This design was run with a modified .lib file in place of the original IHP SG13G2 PDK's. Gate delays, capacitances and power were changed (see the excerpt below), so these are not the results of the original IHP SG13G2. The PDK's .lef, .gds and wire RC files are unchanged.

===== src/rtl/uart_pkg.sv =====
// Shared UART definitions: TX state encoding, parity modes and bit-period helper.
// The receiver imports the same encodings.
package uart_pkg;

    typedef enum logic [2:0] {
        ST_IDLE,
        ST_START,
        ST_DATA,
        ST_PARITY,
        ST_STOP
    } uart_tx_state_t;

    localparam int PARITY_NONE = 0;
    localparam int PARITY_EVEN = 1;
    localparam int PARITY_ODD  = 2;

    localparam int BIT_CNT_W = 19;

    // Reload value for one bit period: eff_prescale*8 - 1, a zero prescale acting as 1.
    function automatic logic [BIT_CNT_W-1:0] bit_reload(input logic [15:0] prescale);
        logic [BIT_CNT_W-1:0] eff;
        eff = (prescale == 16'd0) ? BIT_CNT_W'(1) : BIT_CNT_W'(prescale);
        return (eff << 3) - BIT_CNT_W'(1);
    endfunction

endpackage


===== src/rtl/uart_bit_timer.sv =====
// Loadable bit-period down-counter; bit_end_o pulses on the cycle the count is zero,
// which is also the cycle it reloads.
module uart_bit_timer
    import uart_pkg::*;
(
    input  logic        clk,
    input  logic        rst,
    input  logic        load_i,
    input  logic [15:0] prescale_i,
    input  logic        run_i,
    output logic        bit_end_o
);

    logic [BIT_CNT_W-1:0] reload_q, reload_d;
    logic [BIT_CNT_W-1:0] cnt_q, cnt_d;

    always_comb begin
        reload_d = reload_q;
        cnt_d    = cnt_q;
        if (load_i) begin
            reload_d = bit_reload(prescale_i);
            cnt_d    = bit_reload(prescale_i);
        end else if (run_i) begin
            cnt_d = (cnt_q == '0) ? reload_q : cnt_q - BIT_CNT_W'(1);
        end
    end

    always_ff @(posedge clk) begin
        if (rst) begin
            reload_q <= '0;
            cnt_q    <= '0;
        end else begin
            reload_q <= reload_d;
            cnt_q    <= cnt_d;
        end
    end

    assign bit_end_o = run_i && (cnt_q == '0);

endmodule


===== src/rtl/uart_tx.sv =====
// UART transmitter: AXI-Stream beats in, LSB-first frames with optional parity and
// one or two stop bits out on txd. All outputs are registered.
module uart_tx
    import uart_pkg::*;
#(
    parameter int DATA_WIDTH = 8,
    parameter int PARITY     = 0,
    parameter int STOP_BITS  = 1
) (
    input  logic                  clk,
    input  logic                  rst,
    input  logic [DATA_WIDTH-1:0] s_axis_tdata,
    input  logic                  s_axis_tvalid,
    output logic                  s_axis_tready,
    output logic                  txd,
    output logic                  busy,
    input  logic [15:0]           prescale
);

    localparam logic [3:0] LAST_DATA_IDX = 4'(DATA_WIDTH - 1);
    localparam logic [3:0] LAST_STOP_IDX = 4'(STOP_BITS - 1);

    uart_tx_state_t        state_q, state_d;
    logic [DATA_WIDTH-1:0] shreg_q, shreg_d;
    logic [DATA_WIDTH-1:0] data_q, data_d;
    logic [3:0]            bit_idx_q, bit_idx_d;
    logic                  txd_q, txd_d;
    logic                  busy_q, busy_d;
    logic                  tready_q, tready_d;
    logic                  timer_load;
    logic                  bit_end;
    logic                  parity_bit;

    uart_bit_timer u_bit_timer (
        .clk        (clk),
        .rst        (rst),
        .load_i     (timer_load),
        .prescale_i (prescale),
        .run_i      (state_q != ST_IDLE),
        .bit_end_o  (bit_end)
    );

    // Taken from the latched beat, since the shift register is consumed by then.
    assign parity_bit = (PARITY == PARITY_ODD) ? ~^data_q : ^data_q;

    always_comb begin
        state_d    = state_q;
        shreg_d    = shreg_q;
        data_d     = data_q;
        bit_idx_d  = bit_idx_q;
        txd_d      = txd_q;
        busy_d     = busy_q;
        tready_d   = tready_q;
        timer_load = 1'b0;
        case (state_q)
            ST_IDLE: begin
                txd_d    = 1'b1;
                busy_d   = 1'b0;
                tready_d = 1'b1;
                if (s_axis_tvalid && tready_q) begin
                    timer_load = 1'b1;
                    shreg_d    = s_axis_tdata;
                    data_d     = s_axis_tdata;
                    tready_d   = 1'b0;
                    busy_d     = 1'b1;
                    txd_d      = 1'b0;
                    state_d    = ST_START;
                end
            end
            ST_START: begin
                if (bit_end) begin
                    txd_d     = shreg_q[0];
                    shreg_d   = shreg_q >> 1;
                    bit_idx_d = 4'd0;
                    state_d   = ST_DATA;
                end
            end
            ST_DATA: begin
                if (bit_end) begin
                    if (bit_idx_q < LAST_DATA_IDX) begin
                        txd_d     = shreg_q[0];
                        shreg_d   = shreg_q >> 1;
                        bit_idx_d = bit_idx_q + 4'd1;
                    end else if (PARITY != PARITY_NONE) begin
                        txd_d   = parity_bit;
                        state_d = ST_PARITY;
                    end else begin
                        txd_d     = 1'b1;
                        bit_idx_d = 4'd0;
                        state_d   = ST_STOP;
                    end
                end
            end
            ST_PARITY: begin
                if (bit_end) begin
                    txd_d     = 1'b1;
                    bit_idx_d = 4'd0;
                    state_d   = ST_STOP;
                end
            end
            ST_STOP: begin
                if (bit_end) begin
                    if (bit_idx_q == LAST_STOP_IDX) begin
                        tready_d = 1'b1;
                        busy_d   = 1'b0;
                        state_d  = ST_IDLE;
                    end else begin
                        bit_idx_d = bit_idx_q + 4'd1;
                    end
                end
            end
            default: state_d = ST_IDLE;
        endcase
    end

    always_ff @(posedge clk) begin
        if (rst) begin
            state_q   <= ST_IDLE;
            shreg_q   <= '0;
            data_q    <= '0;
            bit_idx_q <= '0;
            txd_q     <= 1'b1;
            busy_q    <= 1'b0;
            tready_q  <= 1'b0;
        end else begin
            state_q   <= state_d;
            shreg_q   <= shreg_d;
            data_q    <= data_d;
            bit_idx_q <= bit_idx_d;
            txd_q     <= txd_d;
            busy_q    <= busy_d;
            tready_q  <= tready_d;
        end
    end

    assign s_axis_tready = tready_q;
    assign txd           = txd_q;
    assign busy          = busy_q;

endmodule


===== config.mk =====
export PLATFORM = ihp-sg13g2
export DESIGN_NAME = uart_tx
export DESIGN_NICKNAME = d
export VERILOG_FILES = /design/src/rtl/uart_pkg.sv /design/src/rtl/uart_bit_timer.sv /design/src/rtl/uart_tx.sv
export SDC_FILE = /design/constraint.sdc
export NUM_CORES = 1
export LEC_CHECK = 0
export BUFFER_PORTS_ARGS = -buffer_cell sg13g2_buf_2
export CORE_AREA = 22 22 128 131
export CTS_CLUSTER_DIAMETER = 50
export DETAILED_ROUTE_END_ITERATION = 12
export DIE_AREA = 0 0 150 153
export GPL_ROUTABILITY_DRIVEN = 0
export LIB_FILES = /design/modified/sg13g2_stdcell_typ_1p20V_25C.lib
export PLACE_DENSITY_LB_ADDON = 0.05
export REMOVE_ABC_BUFFERS = 1
export SYNTH_ARGS = -nofsm -noshare
export SYNTH_HDL_FRONTEND = slang
export SYNTH_HIERARCHICAL = 1
export SYNTH_SLANG_ARGS = --single-unit

===== constraint.sdc =====
create_clock -name clk -period 2 [get_ports clk]
set_input_delay 0.3 -clock clk [delete_from_list [all_inputs] [get_ports clk]]
set_output_delay 0.3 -clock clk [all_outputs]
set_load 0.005 [all_outputs]

===== ihp-sg13g2_excerpts/config.mk =====
# Some lines of ihp-sg13g2/config.mk
# A value set with ?= is a default, which the design's own settings replace.
export DONT_USE_CELLS += \
sg13g2_lgcp_1 \
sg13g2_sighold \
sg13g2_slgcp_1 \
sg13g2_dfrbp_2
export IO_PLACER_V ?= Metal2
export IO_PLACER_H ?= Metal3
export MIN_ROUTING_LAYER    ?= Metal2
export MAX_ROUTING_LAYER    ?= Metal5

===== ihp-sg13g2_excerpts/tech.lef =====
# Some lines of ihp-sg13g2/lef/sg13g2_tech.lef
LAYER Metal1
  TYPE ROUTING ;
  DIRECTION HORIZONTAL ;
  PITCH 0.42 ;
  WIDTH 0.16 ;
END Metal1
LAYER Metal2
  TYPE ROUTING ;
  DIRECTION VERTICAL ;
  PITCH 0.48 ;
  WIDTH 0.20 ;
END Metal2
LAYER Metal3
  TYPE ROUTING ;
  DIRECTION HORIZONTAL ;
  PITCH 0.42 ;
  WIDTH 0.20 ;
END Metal3
LAYER Metal4
  TYPE ROUTING ;
  DIRECTION VERTICAL ;
  PITCH 0.48 ;
  WIDTH 0.20 ;
END Metal4
LAYER Metal5
  TYPE ROUTING ;
  DIRECTION HORIZONTAL ;
  PITCH 0.42 ;
  WIDTH 0.20 ;
END Metal5
# Some lines of ihp-sg13g2/lef/sg13g2_stdcell.lef
SITE CoreSite
  CLASS CORE ;
  SIZE 0.48 BY 3.78 ;
END CoreSite

===== ihp-sg13g2_excerpts/setRC.tcl =====
# Some lines of ihp-sg13g2/setRC.tcl
# Resistance in kohm and capacitance in pF, per um of wire. Final timing uses extracted values instead.
set_layer_rc -layer Metal2 -resistance 2.53519E-03 -capacitance 1.69121E-04
set_layer_rc -layer Metal3 -resistance 1.54329E-03 -capacitance 1.82832E-04
set_layer_rc -layer Metal4 -resistance 6.31424E-04 -capacitance 1.66454E-04
set_layer_rc -layer Metal5 -resistance 6.84051E-04 -capacitance 8.57431E-05
set_wire_rc -signal -resistance 2.07259E-03 -capacitance 1.73072E-04
set_wire_rc -clock -resistance 2.48603E-03 -capacitance 1.44812E-04

===== ihp-sg13g2_excerpts/modified/cells.lib =====
/* Modified .lib (not the original IHP SG13G2 values) */
/* An excerpt, not the whole library; the values are the modified ones that the flow read. It holds,
   for a selection of cell families, the type with the most instances after synthesis (run 1). It
   also covers part of the worst setup path after layout (run 1). Delay tables are given for some
   arcs of that path, cut to the rows and columns near its slews and loads. Further tables are
   examples, with their first few index points only. Everything else is left out. */
/* /design/modified/sg13g2_stdcell_typ_1p20V_25C.lib (modified) */
library (sg13g2_stdcell_typ_1p20V_25C) {
  delay_model : table_lookup;
  capacitive_load_unit (1,pf);
  leakage_power_unit : "1pW";
  time_unit : "1ns";
  voltage_unit : "1V";
  nom_voltage : 1.2;
  power_lut_template (POWER_7x7ds1) {
    variable_1 : input_transition_time;
    variable_2 : total_output_net_capacitance;
  }
  lu_table_template (TIMING_DELAY_7x7ds1) {
    variable_1 : input_net_transition;
    variable_2 : total_output_net_capacitance;
  }
  power_lut_template (passive_POWER_7x1ds1) {
    variable_1 : input_transition_time;
  }
  cell (sg13g2_a21oi_1) {
    area : 9.072;
    cell_leakage_power : 60.6728;
    pin (Y) {
      direction : "output";
      function : "!((A1*A2)+B1)";
      timing () {
        related_pin : "A2";
        timing_sense : negative_unate;
        timing_type : combinational;
        cell_rise (TIMING_DELAY_7x7ds1) {
          index_1 ("0.0186, 0.0966");
          index_2 ("0.001, 0.0234");
          values ( \
            "0.0692313, 0.234928", \
            "0.104737, 0.276743" \
          );
        }
      }
      internal_power () {
        related_pin : "B1";
        rise_power (POWER_7x7ds1) {
          index_1 ("0.0186, 0.0966, 0.174");
          index_2 ("0.001, 0.0234");
          values ( \
            "0.00178587, 0.00214219", \
            "0.00173854, 0.00194401", \
            "0.00186117, 0.00188305" \
          );
        }
      }
    }
    pin (A1) {
      direction : "input";
      capacitance : 0.00331531;
    }
    pin (A2) {
      direction : "input";
      capacitance : 0.00335444;
    }
    pin (B1) {
      direction : "input";
      capacitance : 0.00316612;
    }
  }
  cell (sg13g2_and2_1) {
    area : 9.072;
    cell_leakage_power : 74.3094;
    pin (X) {
      direction : "output";
      function : "(A*B)";
      timing () {
        related_pin : "A";
        timing_sense : positive_unate;
        timing_type : combinational;
        cell_rise (TIMING_DELAY_7x7ds1) {
          index_1 ("0.0186, 0.0966, 0.174");
          index_2 ("0.001, 0.0234");
          values ( \
            "0.053038, 0.108066", \
            "0.0787898, 0.134596", \
            "0.0956888, 0.152156" \
          );
        }
      }
    }
    pin (A) {
      direction : "input";
      capacitance : 0.00259341;
    }
    pin (B) {
      direction : "input";
      capacitance : 0.00258684;
    }
  }
  cell (sg13g2_buf_1) {
    area : 7.2576;
    cell_leakage_power : 66.1902;
    pin (X) {
      direction : "output";
      function : "A";
      timing () {
        related_pin : "A";
        timing_sense : positive_unate;
        timing_type : combinational;
        cell_rise (TIMING_DELAY_7x7ds1) {
          index_1 ("0.0186, 0.0966, 0.174, 0.3294");
          index_2 ("0.0234, 0.039");
          values ( \
            "0.0957114, 0.13188", \
            "0.123859, 0.160086", \
            "0.141747, 0.177905", \
            "0.168244, 0.204334" \
          );
        }
      }
    }
    pin (A) {
      direction : "input";
      capacitance : 0.00208232;
    }
  }
  cell (sg13g2_dfrbpq_1) {
    area : 48.9888;
    cell_leakage_power : 377.782;
    pin (Q) {
      direction : "output";
      function : "IQ";
      timing () {
        related_pin : "CLK";
        timing_sense : non_unate;
        timing_type : rising_edge;
        cell_fall (TIMING_DELAY_7x7ds1) {
          index_1 ("0.0186, 0.0966, 0.174");
          index_2 ("0.0234, 0.039");
          values ( \
            "0.221665, 0.258355", \
            "0.261664, 0.298499", \
            "0.288433, 0.325228" \
          );
        }
      }
    }
    pin (CLK) {
      direction : "input";
      capacitance : 0.00326822;
      internal_power () {
        rise_power (passive_POWER_7x1ds1) {
          index_1 ("0.0186, 0.0966, 0.174");
          values ( \
            "0.0110468, 0.0106605, 0.0106869" \
          );
        }
      }
    }
    pin (D) {
      direction : "input";
      capacitance : 0.00167515;
    }
    pin (RESET_B) {
      direction : "input";
      capacitance : 0.00600226;
    }
    ff (IQ,IQN) {
      clear : "RESET_B'";
      clocked_on : "CLK";
      next_state : "D";
    }
  }
  cell (sg13g2_inv_1) {
    area : 5.4432;
    cell_leakage_power : 46.6224;
    pin (Y) {
      direction : "output";
      function : "!(A)";
      timing () {
        related_pin : "A";
        timing_sense : negative_unate;
        timing_type : combinational;
        cell_rise (TIMING_DELAY_7x7ds1) {
          index_1 ("0.0186, 0.0966");
          index_2 ("0.001, 0.0234");
          values ( \
            "0.0257059, 0.106121", \
            "0.0497917, 0.159224" \
          );
        }
      }
    }
    pin (A) {
      direction : "input";
      capacitance : 0.00338359;
    }
  }
  cell (sg13g2_mux2_1) {
    area : 18.144;
    cell_leakage_power : 140.413;
    pin (X) {
      direction : "output";
      function : "(!S*A0)+(S*A1)";
      timing () {
        related_pin : "A0";
        timing_sense : positive_unate;
        timing_type : combinational;
        cell_rise (TIMING_DELAY_7x7ds1) {
          index_1 ("0.0186, 0.0966, 0.174");
          index_2 ("0.001, 0.0234");
          values ( \
            "0.068431, 0.1296", \
            "0.0991918, 0.160649", \
            "0.120124, 0.182355" \
          );
        }
      }
    }
    pin (A0) {
      direction : "input";
      capacitance : 0.00286397;
    }
    pin (A1) {
      direction : "input";
      capacitance : 0.00297115;
    }
    pin (S) {
      direction : "input";
      capacitance : 0.00520182;
    }
  }
  cell (sg13g2_nand2_1) {
    area : 7.2576;
    cell_leakage_power : 40.6228;
    pin (Y) {
      direction : "output";
      function : "!(A*B)";
    }
    pin (A) {
      direction : "input";
      capacitance : 0.00383829;
    }
    pin (B) {
      direction : "input";
      capacitance : 0.0039609;
    }
  }
  cell (sg13g2_nand4_1) {
    area : 10.8864;
    pin (Y) {
      direction : "output";
      function : "!(A*B*C*D)";
      timing () {
        related_pin : "A";
        timing_sense : negative_unate;
        timing_type : combinational;
        cell_fall (TIMING_DELAY_7x7ds1) {
          index_1 ("0.0966, 0.174, 0.3294");
          index_2 ("0.001, 0.0234");
          values ( \
            "0.0674599, 0.218296", \
            "0.0823794, 0.245223", \
            "0.103733, 0.293887" \
          );
        }
      }
    }
    pin (A) {
      direction : "input";
      capacitance : 0.00381847;
    }
    pin (B) {
      direction : "input";
      capacitance : 0.00400375;
    }
    pin (C) {
      direction : "input";
      capacitance : 0.00402866;
    }
    pin (D) {
      direction : "input";
      capacitance : 0.00398912;
    }
  }
  cell (sg13g2_nor2_1) {
    area : 7.2576;
    cell_leakage_power : 42.291;
    pin (Y) {
      direction : "output";
      function : "!(A+B)";
    }
    pin (A) {
      direction : "input";
      capacitance : 0.0035576;
    }
    pin (B) {
      direction : "input";
      capacitance : 0.0034153;
    }
  }
  cell (sg13g2_nor4_2) {
    area : 21.7728;
    pin (Y) {
      direction : "output";
      function : "!(A+B+C+D)";
      timing () {
        related_pin : "B";
        timing_sense : negative_unate;
        timing_type : combinational;
        cell_rise (TIMING_DELAY_7x7ds1) {
          index_1 ("0.0966, 0.174");
          index_2 ("0.001, 0.0468");
          values ( \
            "0.129137, 0.39975", \
            "0.145318, 0.420559" \
          );
        }
      }
    }
    pin (A) {
      direction : "input";
      capacitance : 0.00673789;
    }
    pin (B) {
      direction : "input";
      capacitance : 0.00668908;
    }
    pin (C) {
      direction : "input";
      capacitance : 0.00663631;
    }
    pin (D) {
      direction : "input";
      capacitance : 0.00647474;
    }
  }
  cell (sg13g2_o21ai_1) {
    area : 9.072;
    cell_leakage_power : 56.988;
    pin (Y) {
      direction : "output";
      function : "!((A1+A2)*B1)";
      timing () {
        related_pin : "A1";
        timing_sense : negative_unate;
        timing_type : combinational;
        cell_rise (TIMING_DELAY_7x7ds1) {
          index_1 ("0.0186, 0.0966");
          index_2 ("0.001, 0.0234");
          values ( \
            "0.0882308, 0.295188", \
            "0.12586, 0.337962" \
          );
        }
      }
      internal_power () {
        related_pin : "B1";
        rise_power (POWER_7x7ds1) {
          index_1 ("0.0186, 0.0966, 0.174");
          index_2 ("0.001, 0.0234, 0.039");
          values ( \
            "0.000949377, 0.00123727, 0.001233", \
            "0.000863401, 0.00110496, 0.00112681", \
            "0.000946523, 0.00102387, 0.00110031" \
          );
        }
      }
    }
    pin (A1) {
      direction : "input";
      capacitance : 0.00441673;
    }
    pin (A2) {
      direction : "input";
      capacitance : 0.00437619;
    }
    pin (B1) {
      direction : "input";
      capacitance : 0.00420462;
    }
  }
  cell (sg13g2_or2_1) {
    area : 9.072;
    cell_leakage_power : 49.4048;
    pin (X) {
      direction : "output";
      function : "(A+B)";
      timing () {
        related_pin : "A";
        timing_sense : positive_unate;
        timing_type : combinational;
        cell_rise (TIMING_DELAY_7x7ds1) {
          index_1 ("0.0186, 0.0966, 0.174");
          index_2 ("0.001, 0.0234, 0.039");
          values ( \
            "0.038893, 0.0844153, 0.114384", \
            "0.064536, 0.110419, 0.140425", \
            "0.0810729, 0.127556, 0.157533" \
          );
        }
      }
    }
    pin (A) {
      direction : "input";
      capacitance : 0.00328344;
    }
    pin (B) {
      direction : "input";
      capacitance : 0.00305517;
    }
  }
  cell (sg13g2_tiehi) {
    area : 7.2576;
    cell_leakage_power : 36.5816;
    pin (L_HI) {
      direction : "output";
      function : "1";
    }
  }
  cell (sg13g2_xnor2_1) {
    area : 14.5152;
    cell_leakage_power : 107.122;
    pin (Y) {
      direction : "output";
      function : "!(A^B)";
      timing () {
        related_pin : "A";
        timing_sense : non_unate;
        timing_type : combinational;
        cell_rise (TIMING_DELAY_7x7ds1) {
          index_1 ("0.0186, 0.0966");
          index_2 ("0.001, 0.0234");
          values ( \
            "0.0669072, 0.22929", \
            "0.100783, 0.268857" \
          );
        }
      }
    }
    pin (A) {
      direction : "input";
      capacitance : 0.00708346;
    }
    pin (B) {
      direction : "input";
      capacitance : 0.00641127;
    }
  }
}

(results with the modified .lib)
Word level (Yosys, flattened, before mapping)
Cells that the tools add are included.
{"block": "totals", "register_bits": 56, "input_bits": 27, "out_inout_bits": 3}
{"block": "classes", "n_addsub": 3, "order_cmp": 1, "n_eq_ne": 14, "mux": 37, "n_reduce_logical": 18}
{"cell": "19-bit 2-to-1 mux", "count": 3}
{"cell": "19-bit by 1-bit subtractor with 19-bit output, second input constant", "count": 2}
{"cell": "8-bit 2-to-1 mux", "count": 4}
{"cell": "8-bit case mux with 3 select lines", "count": 1}
{"cell": "3-bit 2-to-1 mux", "count": 7}
{"cell": "4-bit 2-to-1 mux", "count": 5}
{"cell": "19-bit logical NOT", "count": 1}
{"cell": "2-bit inequality test, second input constant", "count": 9}
{"cell": "16-bit logical NOT", "count": 1}
{"cell": "16-bit 2-to-1 mux", "count": 1}
{"cell": "3-bit case mux with 5 select lines", "count": 1}
{"cell": "4-bit case mux with 3 select lines", "count": 1}
{"cell": "1-bit 2-to-1 mux", "count": 11}
{"cell": "5-bit AND reduction", "count": 2}
{"cell": "3-bit nonzero test", "count": 3}
{"cell": "7-bit AND reduction", "count": 1}
{"cell": "3-bit by 2-bit == test with 1-bit output, second input constant", "count": 2}
{"cell": "4-bit by 1-bit adder with 4-bit output, second input constant", "count": 1}
{"cell": "4-bit logical NOT", "count": 1}
{"cell": "4-bit by 3-bit < comparator with 1-bit output, second input constant", "count": 1}
{"cell": "1-bit case mux with 2 select lines", "count": 2}
{"cell": "1-bit case mux with 4 select lines", "count": 1}
{"cell": "4-bit AND reduction", "count": 1}
{"cell": "2-bit nonzero test", "count": 2}
{"cell": "other kinds (8)", "count": 9}

Logic depth before layout (Yosys ltp)
Gate-level depths: netlist (run 1).
{"block": "depth", "word_depth": 4, "depth_mapped": 12, "mapped_depth_nobuf": 8}

Modules after synthesis
Netlist (run 1), hierarchy kept.
{"module": "uart_bit_timer", "n_inst": 1, "cells_per_inst": 307, "area_each_um2": 4586.7, "seq_area_each_um2": 1763.6}
{"module": "uart_tx", "n_inst": 1, "cells_per_inst": 119, "area_each_um2": 1912.3, "seq_area_each_um2": 881.8}

Worst setup path after synthesis (run 1)
Ideal clock, no wire load.
{"block": "synth_path", "kind": "register to register", "from": "register u_bit_timer.cnt_q[1]", "to": "register shreg_q[7]", "setup_ns": 0.139, "arrival_time_ns": 1.563, "path_slack_ns": 0.298, "path_stages_with_launch": 11, "path_buffers": 3, "period_less_slack_ns": 1.702, "cell_sequence": "dfrbpq_1 nor4_2 nand4_1 buf_4 nor3_2 buf_1 nand4_1 a21oi_2 buf_1 nand3b_1 a21oi_1"}
{"block": "synth_between", "elab_chain_cells": 4, "elab_cells_between_ends": 5}
{"element": "from (decl)", "line_no": "uart_bit_timer.sv:15", "text": "logic [BIT_CNT_W-1:0] cnt_q, cnt_d;"}
{"element": "from (signal assigned)", "line_no": "uart_bit_timer.sv:34", "text": "cnt_q <= cnt_d;"}
{"element": "19-bit logical NOT (*)", "line_no": "uart_bit_timer.sv:38", "text": "assign bit_end_o = run_i && (cnt_q == '0);"}
{"element": "1-bit logical AND (*)", "line_no": "uart_bit_timer.sv:38"}
{"element": "net bit_end", "line_no": "uart_tx.sv:31", "text": "logic bit_end;"}
{"element": "2-bit inequality test (no source line)"}
{"element": "5-bit AND reduction (no source line) (*)"}
{"element": "to (signal assigned)", "line_no": "uart_tx.sv:127", "text": "shreg_q <= shreg_d;"}
{"element": "to (decl)", "line_no": "uart_tx.sv:24", "text": "logic [DATA_WIDTH-1:0] shreg_q, shreg_d;"}
Mark *: on every way through the listed nets, which the timed path passes. The rest lies on a longest branch.
A chain may end at the register's enable or synchronous reset.

Worst setup path in the final report (run 1)
Same ends and word-level chain as after synthesis.

Use of the excerpt's cells after synthesis (run 1)
{"lib_cell": "dfrbpq_1", "count": 54, "area_um2": 2645.4}
{"lib_cell": "a21oi_1", "count": 53, "area_um2": 480.8}
{"lib_cell": "nor2_1", "count": 32, "area_um2": 232.2}
{"lib_cell": "o21ai_1", "count": 27, "area_um2": 244.9}
{"lib_cell": "nand2_1", "count": 27, "area_um2": 196.0}
{"lib_cell": "inv_1", "count": 27, "area_um2": 147.0}
{"lib_cell": "mux2_1", "count": 13, "area_um2": 235.9}
{"lib_cell": "nand4_1", "count": 11, "area_um2": 119.8}
{"lib_cell": "buf_1", "count": 9, "area_um2": 65.3}
{"lib_cell": "and2_1", "count": 8, "area_um2": 72.6}
{"lib_cell": "xnor2_1", "count": 6, "area_um2": 87.1}
{"lib_cell": "nor4_2", "count": 5, "area_um2": 108.9}
{"lib_cell": "or2_1", "count": 5, "area_um2": 45.4}
{"lib_cell": "tiehi", "count": 2, "area_um2": 14.5}
{"lib_cell": "types not in the excerpt (26)", "count": 147, "area_um2": 1803.3}
{"lib_cell": "total", "count": 426, "area_um2": 6499.0}

Cell delays on the worst setup path of the routed design (run 1)
Extracted parasitics: loads include the wires, and delays are computed at the effective capacitance, not at the whole load.
{"block": "layout_path_start", "kind": "register to register", "launch_clock_arrival_ns": 0.1876}
{"lib_cell": "dfrbpq_1", "arc": "CLK to Q", "edge_in_out": "rise to fall", "wire_delay_in_ns": 0.0000, "in_slew_ns": 0.0429, "fanout": 5, "output_load_pF": 0.0284, "arc_delay_ns": 0.2457}
{"lib_cell": "nor4_2", "arc": "B to Y", "edge_in_out": "fall to rise", "wire_delay_in_ns": 0.0003, "in_slew_ns": 0.0981, "fanout": 6, "output_load_pF": 0.0285, "arc_delay_ns": 0.2918}
{"lib_cell": "nand4_1", "arc": "A to Y", "edge_in_out": "rise to fall", "wire_delay_in_ns": 0.0003, "in_slew_ns": 0.2832, "fanout": 2, "output_load_pF": 0.0109, "arc_delay_ns": 0.1778}
{"lib_cell": "nor3_2", "arc": "C to Y", "edge_in_out": "fall to rise", "wire_delay_in_ns": 0.0001, "in_slew_ns": 0.1492, "fanout": 5, "output_load_pF": 0.0270, "arc_delay_ns": 0.2023}
{"lib_cell": "nand4_1", "arc": "B to Y", "edge_in_out": "rise to fall", "wire_delay_in_ns": 0.0007, "in_slew_ns": 0.2042, "fanout": 1, "output_load_pF": 0.0079, "arc_delay_ns": 0.1480}
{"lib_cell": "a21oi_2", "arc": "A2 to Y", "edge_in_out": "fall to rise", "wire_delay_in_ns": 0.0001, "in_slew_ns": 0.1110, "fanout": 4, "output_load_pF": 0.0193, "arc_delay_ns": 0.1743}
{"lib_cell": "buf_1", "arc": "A to X", "edge_in_out": "rise to rise", "wire_delay_in_ns": 0.0005, "in_slew_ns": 0.1428, "fanout": 8, "output_load_pF": 0.0369, "arc_delay_ns": 0.1656}
{"lib_cell": "nand3b_1", "arc": "B to Y", "edge_in_out": "rise to fall", "wire_delay_in_ns": 0.0004, "in_slew_ns": 0.1296, "fanout": 1, "output_load_pF": 0.0055, "arc_delay_ns": 0.0959}
{"lib_cell": "a21oi_1", "arc": "A2 to Y", "edge_in_out": "fall to rise", "wire_delay_in_ns": 0.0000, "in_slew_ns": 0.0654, "fanout": 1, "output_load_pF": 0.0024, "arc_delay_ns": 0.1013}
{"block": "layout_capture", "arrival_time_ns": 1.7927, "t_required_ns": 2.0522, "path_slack_ns": 0.2595}

(results with the modified .lib)
==> results of run 1 <==
## timing repair
item                       in CTS  in global routing
setup endpoints to repair       0                  3
setup buffers                   0                  3
hold buffers                    0                  0
## final cells by class
class | instances | area [µm²] | share of cell area
tie cells | 54 | 392 | 0.0541
multi-input cells | 320 | 3340 | 0.461
repair buffers | 65 | 557 | 0.0769
flip-flops and latches | 54 | 2650 | 0.365
inverters | 27 | 147 | 0.0203
clock buffers | 11 | 160 | 0.0220
## through the flow
stage	instances	setup TNS [ps]	util	hold slack (ps)	power (W)
6_report	531	0	0.648	286	0.00287
5_1_grt	531	0	0.648	280	0.00300
4_1_cts	528	0	0.645	280	0.00286
3_5_place_dp	517	0	0.631	320	0.00250
3_3_place_gp	517	0	0.631	316	0.00248
2_1_floorplan	455	-22240	-	292	0.00227
## sequential cells by signal, indices dropped and copies added, names as in the netlist
signal,flops
u_bit_timer/cnt_q,19
shreg_q,8
s_axis_tready,1
txd,1
bit_idx_q,4
u_bit_timer/reload_q,17
busy,1
state_q,3
## how the worst min path moves through the flow
stage,endpoint,slack [ps],cells past startpoint
finish,u_bit_timer/cnt_q[17],290,2
global route,u_bit_timer/cnt_q[17],280,2
CTS,u_bit_timer/cnt_q[17],280,2
detailed placement,shreg_q[0],320,2
global placement,shreg_q[0],320,2
floorplan,u_bit_timer/reload_q[18],290,2
## report_power, final
part | switching (W) | internal [W]
Clock | 0.000258 | 0.000112
Sequential | 0.0000988 | 0.00167
Combinational | 0.000501 | 0.000231
Total | 0.000857 | 0.00201
## cell usage in the layout (no fill, tap or decap), types with 11 or more instances in the layout
master,Yosys,final
sg13g2_nand4_1,11,11
sg13g2_nand2b_1,21,21
sg13g2_nor3_1,19,19
sg13g2_buf_4,4,13
sg13g2_a221oi_1,11,11
sg13g2_o21ai_1,27,27
sg13g2_a21oi_1,53,53
sg13g2_inv_1,27,27
sg13g2_buf_1,9,32
sg13g2_buf_2,2,30
sg13g2_mux2_1,13,13
sg13g2_a21o_1,12,12
sg13g2_tiehi,2,54
sg13g2_nor2_1,32,32
sg13g2_nand2_1,27,27
sg13g2_dfrbpq_1,54,54
## logic make-up after synthesis
| kind of cell | after synthesis | share of synthesized area |
|---|---|---|
| other | 2 | 0.00223 |
| AND/OR/NAND/NOR | 187 | 0.283 |
| XOR/XNOR | 9 | 0.0201 |
| multiplexers | 13 | 0.0363 |
| buffers and inverters | 50 | 0.0768 |
| AO/OA/AOI/OAI | 111 | 0.175 |
| flip-flops | 54 | 0.407 |
## layer usage
| metal | vias to the layer above | global-route usage | routed length (µm) |
|---|---|---|---|
| Metal5 | - | 0 | 3 |
| Metal4 | 2 | 0 | 474 |
| Metal1 | 1706 | - | - |
| Metal2 | 1462 | 0.180 | 6190 |
| Metal3 | 80 | 0.126 | 5760 |
==> flow_metrics.env, run 1 <==
export IMPL_grt_use_total=0.0750
export IMPL_rr_worst_depth=8
export IMPL_ys_flop_type="sg13g2_dfrbpq_1"
export IMPL_p_leak_nw=168
export IMPL_num_fill_cells=606
export IMPL_route_detailed_drc=0
export IMPL_synth_cell_types=40
export IMPL_post_route_worst_setup_slack_ps=259
export IMPL_die_h_um=153
export IMPL_chipWidth_um=150
export IMPL_ys_ff_latch=54
export IMPL_critPathBufInv=1
export IMPL_floorplan_initialDensity=0.581
export IMPL_io_pin_count=30
export IMPL_gr_total_overflow=0
export IMPL_timing_rr_start="u_bit_timer/cnt_q[1]"
export IMPL_post_synth_inst_count=426
export IMPL_post_synth_instance_area_um2=6500
export IMPL_synth_area_leader_cell="sg13g2_dfrbpq_1"
export IMPL_timing_clock_skew_ps=4.43
export IMPL_initialDrtViolationCount=168
export IMPL_synth_seq_area_share=0.407
export IMPL_critical_path_cell_count=8
export IMPL_post_placement_setup_slack_ps=126
export IMPL_num_tap_cells=0
export IMPL_max_freq_mhz=575
export IMPL_worst_slew_pin_transition_ps=410
export IMPL_global_route_wire_length_before_repair_um=19900
export IMPL_postLayoutCellArea_um2=7240
export IMPL_critPathLaunchType="register"
export IMPL_slowest_library_cell_on_the_worst_path="sg13g2_nor4_2"
export IMPL_synthTopCellsByArea="sg13g2_dfrbpq_1 41%, sg13g2_a21oi_1 7.4%, sg13g2_o21ai_1 3.8%"
export IMPL_netlist_top_cells_count="54 x sg13g2_dfrbpq_1, 53 x sg13g2_a21oi_1, 32 x sg13g2_nor2_1"
export IMPL_cpPeakStageDelay_ps=290
export IMPL_status="finished, final reports clean"
export IMPL_ant_nets=0
export IMPL_vias=3250
export IMPL_hold_violations=0
export IMPL_max_clock_path_buffers=2
export IMPL_final_layout_size_suffix_gt1_frac=0.128
export IMPL_detail_route_wirelength_um=12400
export IMPL_timing_setup_critical_path_class="register to register"
export IMPL_r2r_end="shreg_q[7]"
export IMPL_worst_setup_path_end_kind="register"
export IMPL_drt_first_pass_iters=4
export IMPL_critPathLaunch="u_bit_timer/cnt_q[1]"
export IMPL_cp_max_fo=8
export IMPL_power_density_nw_per_um2=396
export IMPL_num_rows=28
export IMPL_finalSetupViolCount=0
export IMPL_cts_repair_resized=0
export IMPL_timing_critical_path_required_ps=2050
export IMPL_min_period_over_period=0.870
export IMPL_die_area_um2=23000
export IMPL_port_buffers=29
export IMPL_syn_mean_instance_area_um2=15.3
export IMPL_timing_max_transition_violations_final=0
export IMPL_nNetsFinal=558
export IMPL_relSlewSlack=0.837
export IMPL_antenna_cells_inserted=0
export IMPL_post_synth_top_count_cell="sg13g2_dfrbpq_1"
export IMPL_hold_path_class="input port to register"
export IMPL_grt_pass1_vias=3279
export IMPL_dpl_cell_area_um2=7050
export IMPL_cts_reportedPaths_clkPinSlew_ps=40
export IMPL_pin_count_of_the_biggest_net_entering_global_routing=9
export IMPL_endpoint_of_the_worst_setup_timing_path="shreg_q[7]"
export IMPL_drv_fanout=0
export IMPL_worst_supply_voltage_drop_on_vdd_mv=3.94
export IMPL_yosysWarningCount=4
export IMPL_regToRegSetupSlack_ps=260
export IMPL_htreeDepth=3
export IMPL_numCtsBuffers=9
export IMPL_worstPathCellList="nor4_2 -> nand4_1 -> nor3_2 -> nand4_1 -> a21oi_2 -> buf_1 -> nand3b_1 -> a21oi_1"
export IMPL_critical_path_top_delay_family="simple AND/OR/NAND/NOR gates"
export IMPL_clock_tree_root_cell="sg13g2_buf_4"
export IMPL_antenna_found_initial=0
export IMPL_drv_max_cap_violation_count=0
export IMPL_grt_setup_unrepaired="false"
export IMPL_avgViaCountPerCell=6.12
export IMPL_hold_path_startpoint="rst"
export IMPL_synth_top_area_share=0.407
export IMPL_flow_area_growth_from_synthesis_pct=11.4
export IMPL_wl_per_cell_um=23.4
export IMPL_crit_top_cell="sg13g2_nand4_1"
export IMPL_core_area_um2=11200
export IMPL_clk_insertion_delay_late_ps=190
export IMPL_clock_tree_from_tritoncts="done"
export IMPL_finalWorstPathRequiredPeriod_ps=1740
export IMPL_number_of_clock_sinks=54
export IMPL_timing_critical_path_arrival_ps=1790
export IMPL_dp_final_hpwl_um=9880
(Power assumes the default switching activity.)
==> run 2: changes to the inputs <==
Settings changed: MAX_ROUTING_LAYER set to Metal4.
(results with the modified .lib)
==> flow_metrics.env, run 2 (synthesized netlist as in run 1, its figures left out) <==
export IMPL_wl_metal2_um=6210
export IMPL_post_placement_setup_slack_ps=126
export IMPL_timing_max_transition_violations_final=0
export IMPL_num_rows=28
export IMPL_drv_fanout=0
export IMPL_timing_clock_skew_ps=5.12
export IMPL_clock_tree_root_cell="sg13g2_buf_4"
export IMPL_grt_setup_unrepaired="false"
export IMPL_htreeDepth=3
export IMPL_timing_critical_path_required_ps=2050
export IMPL_chipWidth_um=150
export IMPL_dp_final_hpwl_um=9880
export IMPL_die_area_um2=23000
export IMPL_finalWorstPathRequiredPeriod_ps=1740
export IMPL_max_clock_path_buffers=2
export IMPL_ant_nets=0
export IMPL_worst_setup_path_end_kind="register"
export IMPL_worst_slew_pin_transition_ps=387
export IMPL_register_cell_area_after_layout_um2=2650
export IMPL_flow_area_growth_from_synthesis_pct=11.4
export IMPL_core_area_um2=11200
export IMPL_num_tap_cells=0
export IMPL_worst_supply_voltage_drop_on_vdd_mv=3.90
export IMPL_gr_total_overflow=0
export IMPL_pin_count_of_the_biggest_net_entering_global_routing=9
export IMPL_antenna_found_initial=0
export IMPL_drt_first_pass_iters=4
export IMPL_avgViaCountPerCell=6.10
export IMPL_totalPowerFinal_w=0.00286
export IMPL_final_setup_tns_ps=0
export IMPL_floorplan_initialDensity=0.581
export IMPL_io_pin_count=30
export IMPL_numCtsBuffers=9
export IMPL_finalSetupViolCount=0
export IMPL_vias=3239
export IMPL_biggestRegsByFlops="u_bit_timer/cnt_q: 19 flops, u_bit_timer/reload_q: 17 flops, shreg_q: 8 flops"
export IMPL_max_freq_mhz=574
export IMPL_critPathLaunch="u_bit_timer/cnt_q[1]"
export IMPL_num_fill_cells=604
export IMPL_wl_metal3_um=5780
export IMPL_die_h_um=153
export IMPL_p_leak_nw=168
export IMPL_clk_insertion_delay_late_ps=190
export IMPL_hold_path_startpoint="rst"
export IMPL_timing_rr_start="u_bit_timer/cnt_q[1]"
export IMPL_min_period_over_period=0.871
export IMPL_clock_tree_from_tritoncts="done"
export IMPL_global_route_wire_length_before_repair_um=19900
export IMPL_post_route_worst_setup_slack_ps=259
export IMPL_cts_repair_resized=0
export IMPL_final_layout_size_suffix_gt1_frac=0.128
export IMPL_metal4_length_um=448
export IMPL_status="finished, final reports clean"
export IMPL_initialDrtViolationCount=179
export IMPL_holdBufCountCts=0
export IMPL_timing_setup_critical_path_class="register to register"
export IMPL_grt_use_total=0.104
export IMPL_nNetsFinal=558
export IMPL_critPathLaunchType="register"
export IMPL_detail_route_wirelength_um=12400
export IMPL_route_detailed_drc=0
export IMPL_number_of_clock_sinks=54
export IMPL_power_density_nw_per_um2=396
export IMPL_drv_max_cap_violation_count=0
export IMPL_antenna_cells_inserted=0
export IMPL_hold_violations=0
export IMPL_timing_critical_path_arrival_ps=1790
export IMPL_largest_register="u_bit_timer/cnt_q"
export IMPL_grt_pass1_vias=3299
export IMPL_most_common_layout_cells="54 x sg13g2_dfrbpq_1, 54 x sg13g2_tiehi, 53 x sg13g2_a21oi_1"
export IMPL_relSlewSlack=0.845
export IMPL_largest_register_ff_count=19
export IMPL_cp_max_fo=8
export IMPL_hold_path_class="input port to register"
export IMPL_cts_reportedPaths_clkPinSlew_ps=40
export IMPL_port_buffers=29
export IMPL_total_area_of_multi_input_combinational_cells_um2=3340
export IMPL_wl_per_cell_um=23.4
## run 2: cell counts in the layout (fill, tap and decap cells not counted)
Identical to the previous run, type by type.
## run 2: timing repair
action | in CTS | in global routing
endpoints found under the setup margin | 0 | 3
endpoints found under the hold margin | 0 | 0
setup buffers | 0 | 3
## run 2: metal layers
layer,GRT usage,share of wire,up-vias
Metal4,0,0.036,0
Metal3,0.125,0.46,70
Metal2,0.181,0.50,1465
Metal1,-,-,1704
Metal5,-,0,-
## run 2: path summary, 6_finish.rpt
| path | endpoint | slack [ps] | cells past startpoint |
|---|---|---|---|
| setup / recovery | shreg_q[7] | 260 | 8 |
| hold reg to reg | u_bit_timer/reload_q[16] | 330 | 2 |
| setup reg to reg | shreg_q[7] | 260 | 8 |
| hold / removal | u_bit_timer/cnt_q[17] | 290 | 2 |
## run 2: critical path, cell delays in order (launching register included)
cell and delay [ps]:
sg13g2_dfrbpq_1 250, sg13g2_nor4_2 290, sg13g2_nand4_1 180, sg13g2_nor3_2 200, sg13g2_nand4_1 150, sg13g2_a21oi_2 170
sg13g2_buf_1 160, sg13g2_nand3b_1 100, sg13g2_a21oi_1 100
## run 2: stage by stage
step,instance area [µm²],util,hold slack (ps),std cells
2_1_floorplan,6520,-,292,455
3_3_place_gp,7050,0.631,316,517
6_report,7240,0.648,291,531
5_1_grt,7240,0.648,280,531
4_1_cts,7210,0.645,280,528
3_5_place_dp,7050,0.631,320,517
## run 2: area by class of cell
type / instances / share of cell area
Tie cell: 54 / 0.0541
Timing Repair Buffer: 65 / 0.0769
Sequential cell: 54 / 0.365
Multi-Input combinational cell: 320 / 0.461
Inverter: 27 / 0.0203
Clock buffer: 11 / 0.0220
## run 2: power breakdown
part           total (W)  internal (W)  switching [W]
Combinational   0.000731      0.000231       0.000500
Clock           0.000369      0.000112       0.000257
Sequential       0.00176       0.00167      0.0000986
==> run 3: changes to the inputs <==
Clock period 2 ns to 2.2 ns, I/O delays scaled along.
(results with the modified .lib)
==> flow_metrics.env, run 3 (synthesized netlist as in run 1, its figures left out) <==
export IMPL_port_buffers=29
export IMPL_switchingPower_w=0.000753
export IMPL_share_of_total_power_in_sequential_cells=0.621
export IMPL_global_route_wire_length_before_repair_um=19300
export IMPL_cp_max_fo=8
export IMPL_final_setup_tns_ps=0
export IMPL_worst_setup_path_end_kind="register"
export IMPL_dpl_cell_area_um2=6990
export IMPL_num_rows=28
export IMPL_grt_setup_unrepaired="false"
export IMPL_final_layout_size_suffix_gt1_frac=0.126
export IMPL_drt_first_pass_iters=4
export IMPL_p_leak_nw=172
export IMPL_avgViaCountPerCell=6.14
export IMPL_number_of_clock_sinks=54
export IMPL_cellInternalPower_w=0.00182
export IMPL_holdBufCountCts=0
export IMPL_timing_critical_path_required_ps=2250
export IMPL_antenna_found_initial=0
export IMPL_clock_tree_root_cell="sg13g2_buf_4"
export IMPL_critPathLaunchType="register"
export IMPL_finalSetupViolCount=0
export IMPL_floorplan_initialDensity=0.581
export IMPL_drv_max_cap_violation_count=0
export IMPL_timing_critical_path_arrival_ps=1920
export IMPL_largest_register="u_bit_timer/cnt_q"
export IMPL_nNetsFinal=550
export IMPL_io_pin_count=30
export IMPL_num_fill_cells=601
export IMPL_min_period_over_period=0.847
export IMPL_worst_supply_voltage_drop_on_vdd_mv=3.68
export IMPL_timing_rr_start="state_q[2]"
export IMPL_biggestRegsByFlops="u_bit_timer/cnt_q: 19 flops, u_bit_timer/reload_q: 17 flops, shreg_q: 8 flops"
export IMPL_post_cts_setup_buffer_count=0
export IMPL_drv_fanout=0
export IMPL_num_tap_cells=0
export IMPL_largest_register_ff_count=19
export IMPL_hold_path_class="input port to register"
export IMPL_chipWidth_um=150
export IMPL_grt_pass1_vias=3292
export IMPL_hold_path_startpoint="rst"
export IMPL_finalWorstPathRequiredPeriod_ps=1860
export IMPL_clk_insertion_delay_late_ps=190
export IMPL_gr_total_overflow=0
export IMPL_wl_per_cell_um=22.8
export IMPL_post_route_worst_setup_slack_ps=336
export IMPL_core_area_um2=11200
export IMPL_htreeDepth=3
export IMPL_timing_clock_skew_ps=3.21
export IMPL_post_placement_setup_slack_ps=362
export IMPL_power_share_clock=0.128
export IMPL_power_density_nw_per_um2=360
export IMPL_max_freq_mhz=537
export IMPL_most_common_layout_cells="54 x sg13g2_dfrbpq_1, 54 x sg13g2_tiehi, 53 x sg13g2_a21oi_1"
export IMPL_dp_final_hpwl_um=9420
export IMPL_route_detailed_drc=0
export IMPL_switching_share=0.292
export IMPL_min_path_cells=2
export IMPL_timing_setup_critical_path_class="register to register"
export IMPL_initialDrtViolationCount=202
export IMPL_vias=3213
export IMPL_grt_use_total=0.100
export IMPL_antenna_cells_inserted=0
export IMPL_r2r_end="bit_idx_q[2]"
export IMPL_numCtsBuffers=9
export IMPL_relSlewSlack=0.764
export IMPL_ant_nets=0
export IMPL_status="finished, final reports clean"
export IMPL_hold_worst_slack_ps=302
export IMPL_postLayoutCellArea_um2=7150
export IMPL_pin_count_of_the_biggest_net_entering_global_routing=9
export IMPL_worst_slew_pin_transition_ps=592
export IMPL_hold_violations=0
export IMPL_die_area_um2=23000
export IMPL_regToRegSetupSlack_ps=340
export IMPL_max_clock_path_buffers=2
export IMPL_rr_worst_depth=7
export IMPL_cts_repair_resized=0
export IMPL_comb_power_share=0.251
export IMPL_flow_area_growth_from_synthesis_pct=10.1
export IMPL_timing_hold_worst_endpoint="u_bit_timer/reload_q[12]"
export IMPL_totalPowerFinal_w=0.00258
export IMPL_cts_reportedPaths_clkPinSlew_ps=50
export IMPL_clock_tree_from_tritoncts="done"
export IMPL_die_h_um=153
export IMPL_detail_route_wirelength_um=11900
export IMPL_timing_max_transition_violations_final=0
[run 3: cell count changes in the layout (fill, tap and decap cells not counted)]
cell          previous run  this run
sg13g2_buf_1            32        26
sg13g2_buf_8             1         0
sg13g2_buf_2            30        31
sg13g2_buf_4            13        11
[run 3: power groups by stage]
stage	Sequential (W)	Clock (W)	Combinational (W)
6_report	0.00160	0.000331	0.000647
4_1_cts	0.00160	0.000343	0.000641
3_3_place_gp	0.00161	0	0.000628
5_1_grt	0.00161	0.000373	0.000718
2_1_floorplan	0.00160	0	0.000465
3_5_place_dp	0.00162	0	0.000637
[run 3: cell type report]
class | instances | area (µm²) | share of cell area
Inverter | 27 | 147 | 0.0205
Tie cell | 54 | 392 | 0.0548
Sequential cell | 54 | 2650 | 0.370
Multi-Input combinational cell | 320 | 3340 | 0.467
Timing Repair Buffer | 57 | 470 | 0.0657
Clock buffer | 11 | 160 | 0.0223
[run 3: metal layers]
metal / routed length, µm / part of all wire / track usage / vias to the layer above
Metal3: 5720 / 0.48 / 0.125 / 65
Metal4: 342 / 0.029 / 0 / 0
Metal2: 5870 / 0.49 / 0.169 / 1449
Metal1: - / - / - / 1699
Metal5: 0 / 0 / - / -
[run 3: worst max-delay path by stage]
stage / start / endpoint / depth (start not counted)
2_1_floorplan: state_q[1] / u_bit_timer/cnt_q[18] / 7
5_1_grt: state_q[2] / bit_idx_q[2] / 7
6_report: state_q[2] / bit_idx_q[2] / 7
3_5_place_dp: state_q[2] / bit_idx_q[2] / 7
3_3_place_gp: state_q[2] / shreg_q[7] / 10
4_1_cts: state_q[2] / bit_idx_q[2] / 7
[run 3: worst max-delay path: stages (launching register included)]
cell and delay (ps):
sg13g2_dfrbpq_1 290, sg13g2_inv_1 180, sg13g2_nand2_1 60, sg13g2_inv_1 180
sg13g2_nor3_2 260, sg13g2_o21ai_1 390, sg13g2_o21ai_1 240, sg13g2_a21oi_1 120
[run 3: stage by stage]
stage                     instances   util
after floorplan                 455      -
after global placement          512  0.626
after detailed placement        512  0.626
after CTS                       523  0.640
after global routing            523  0.640
final                           523  0.640
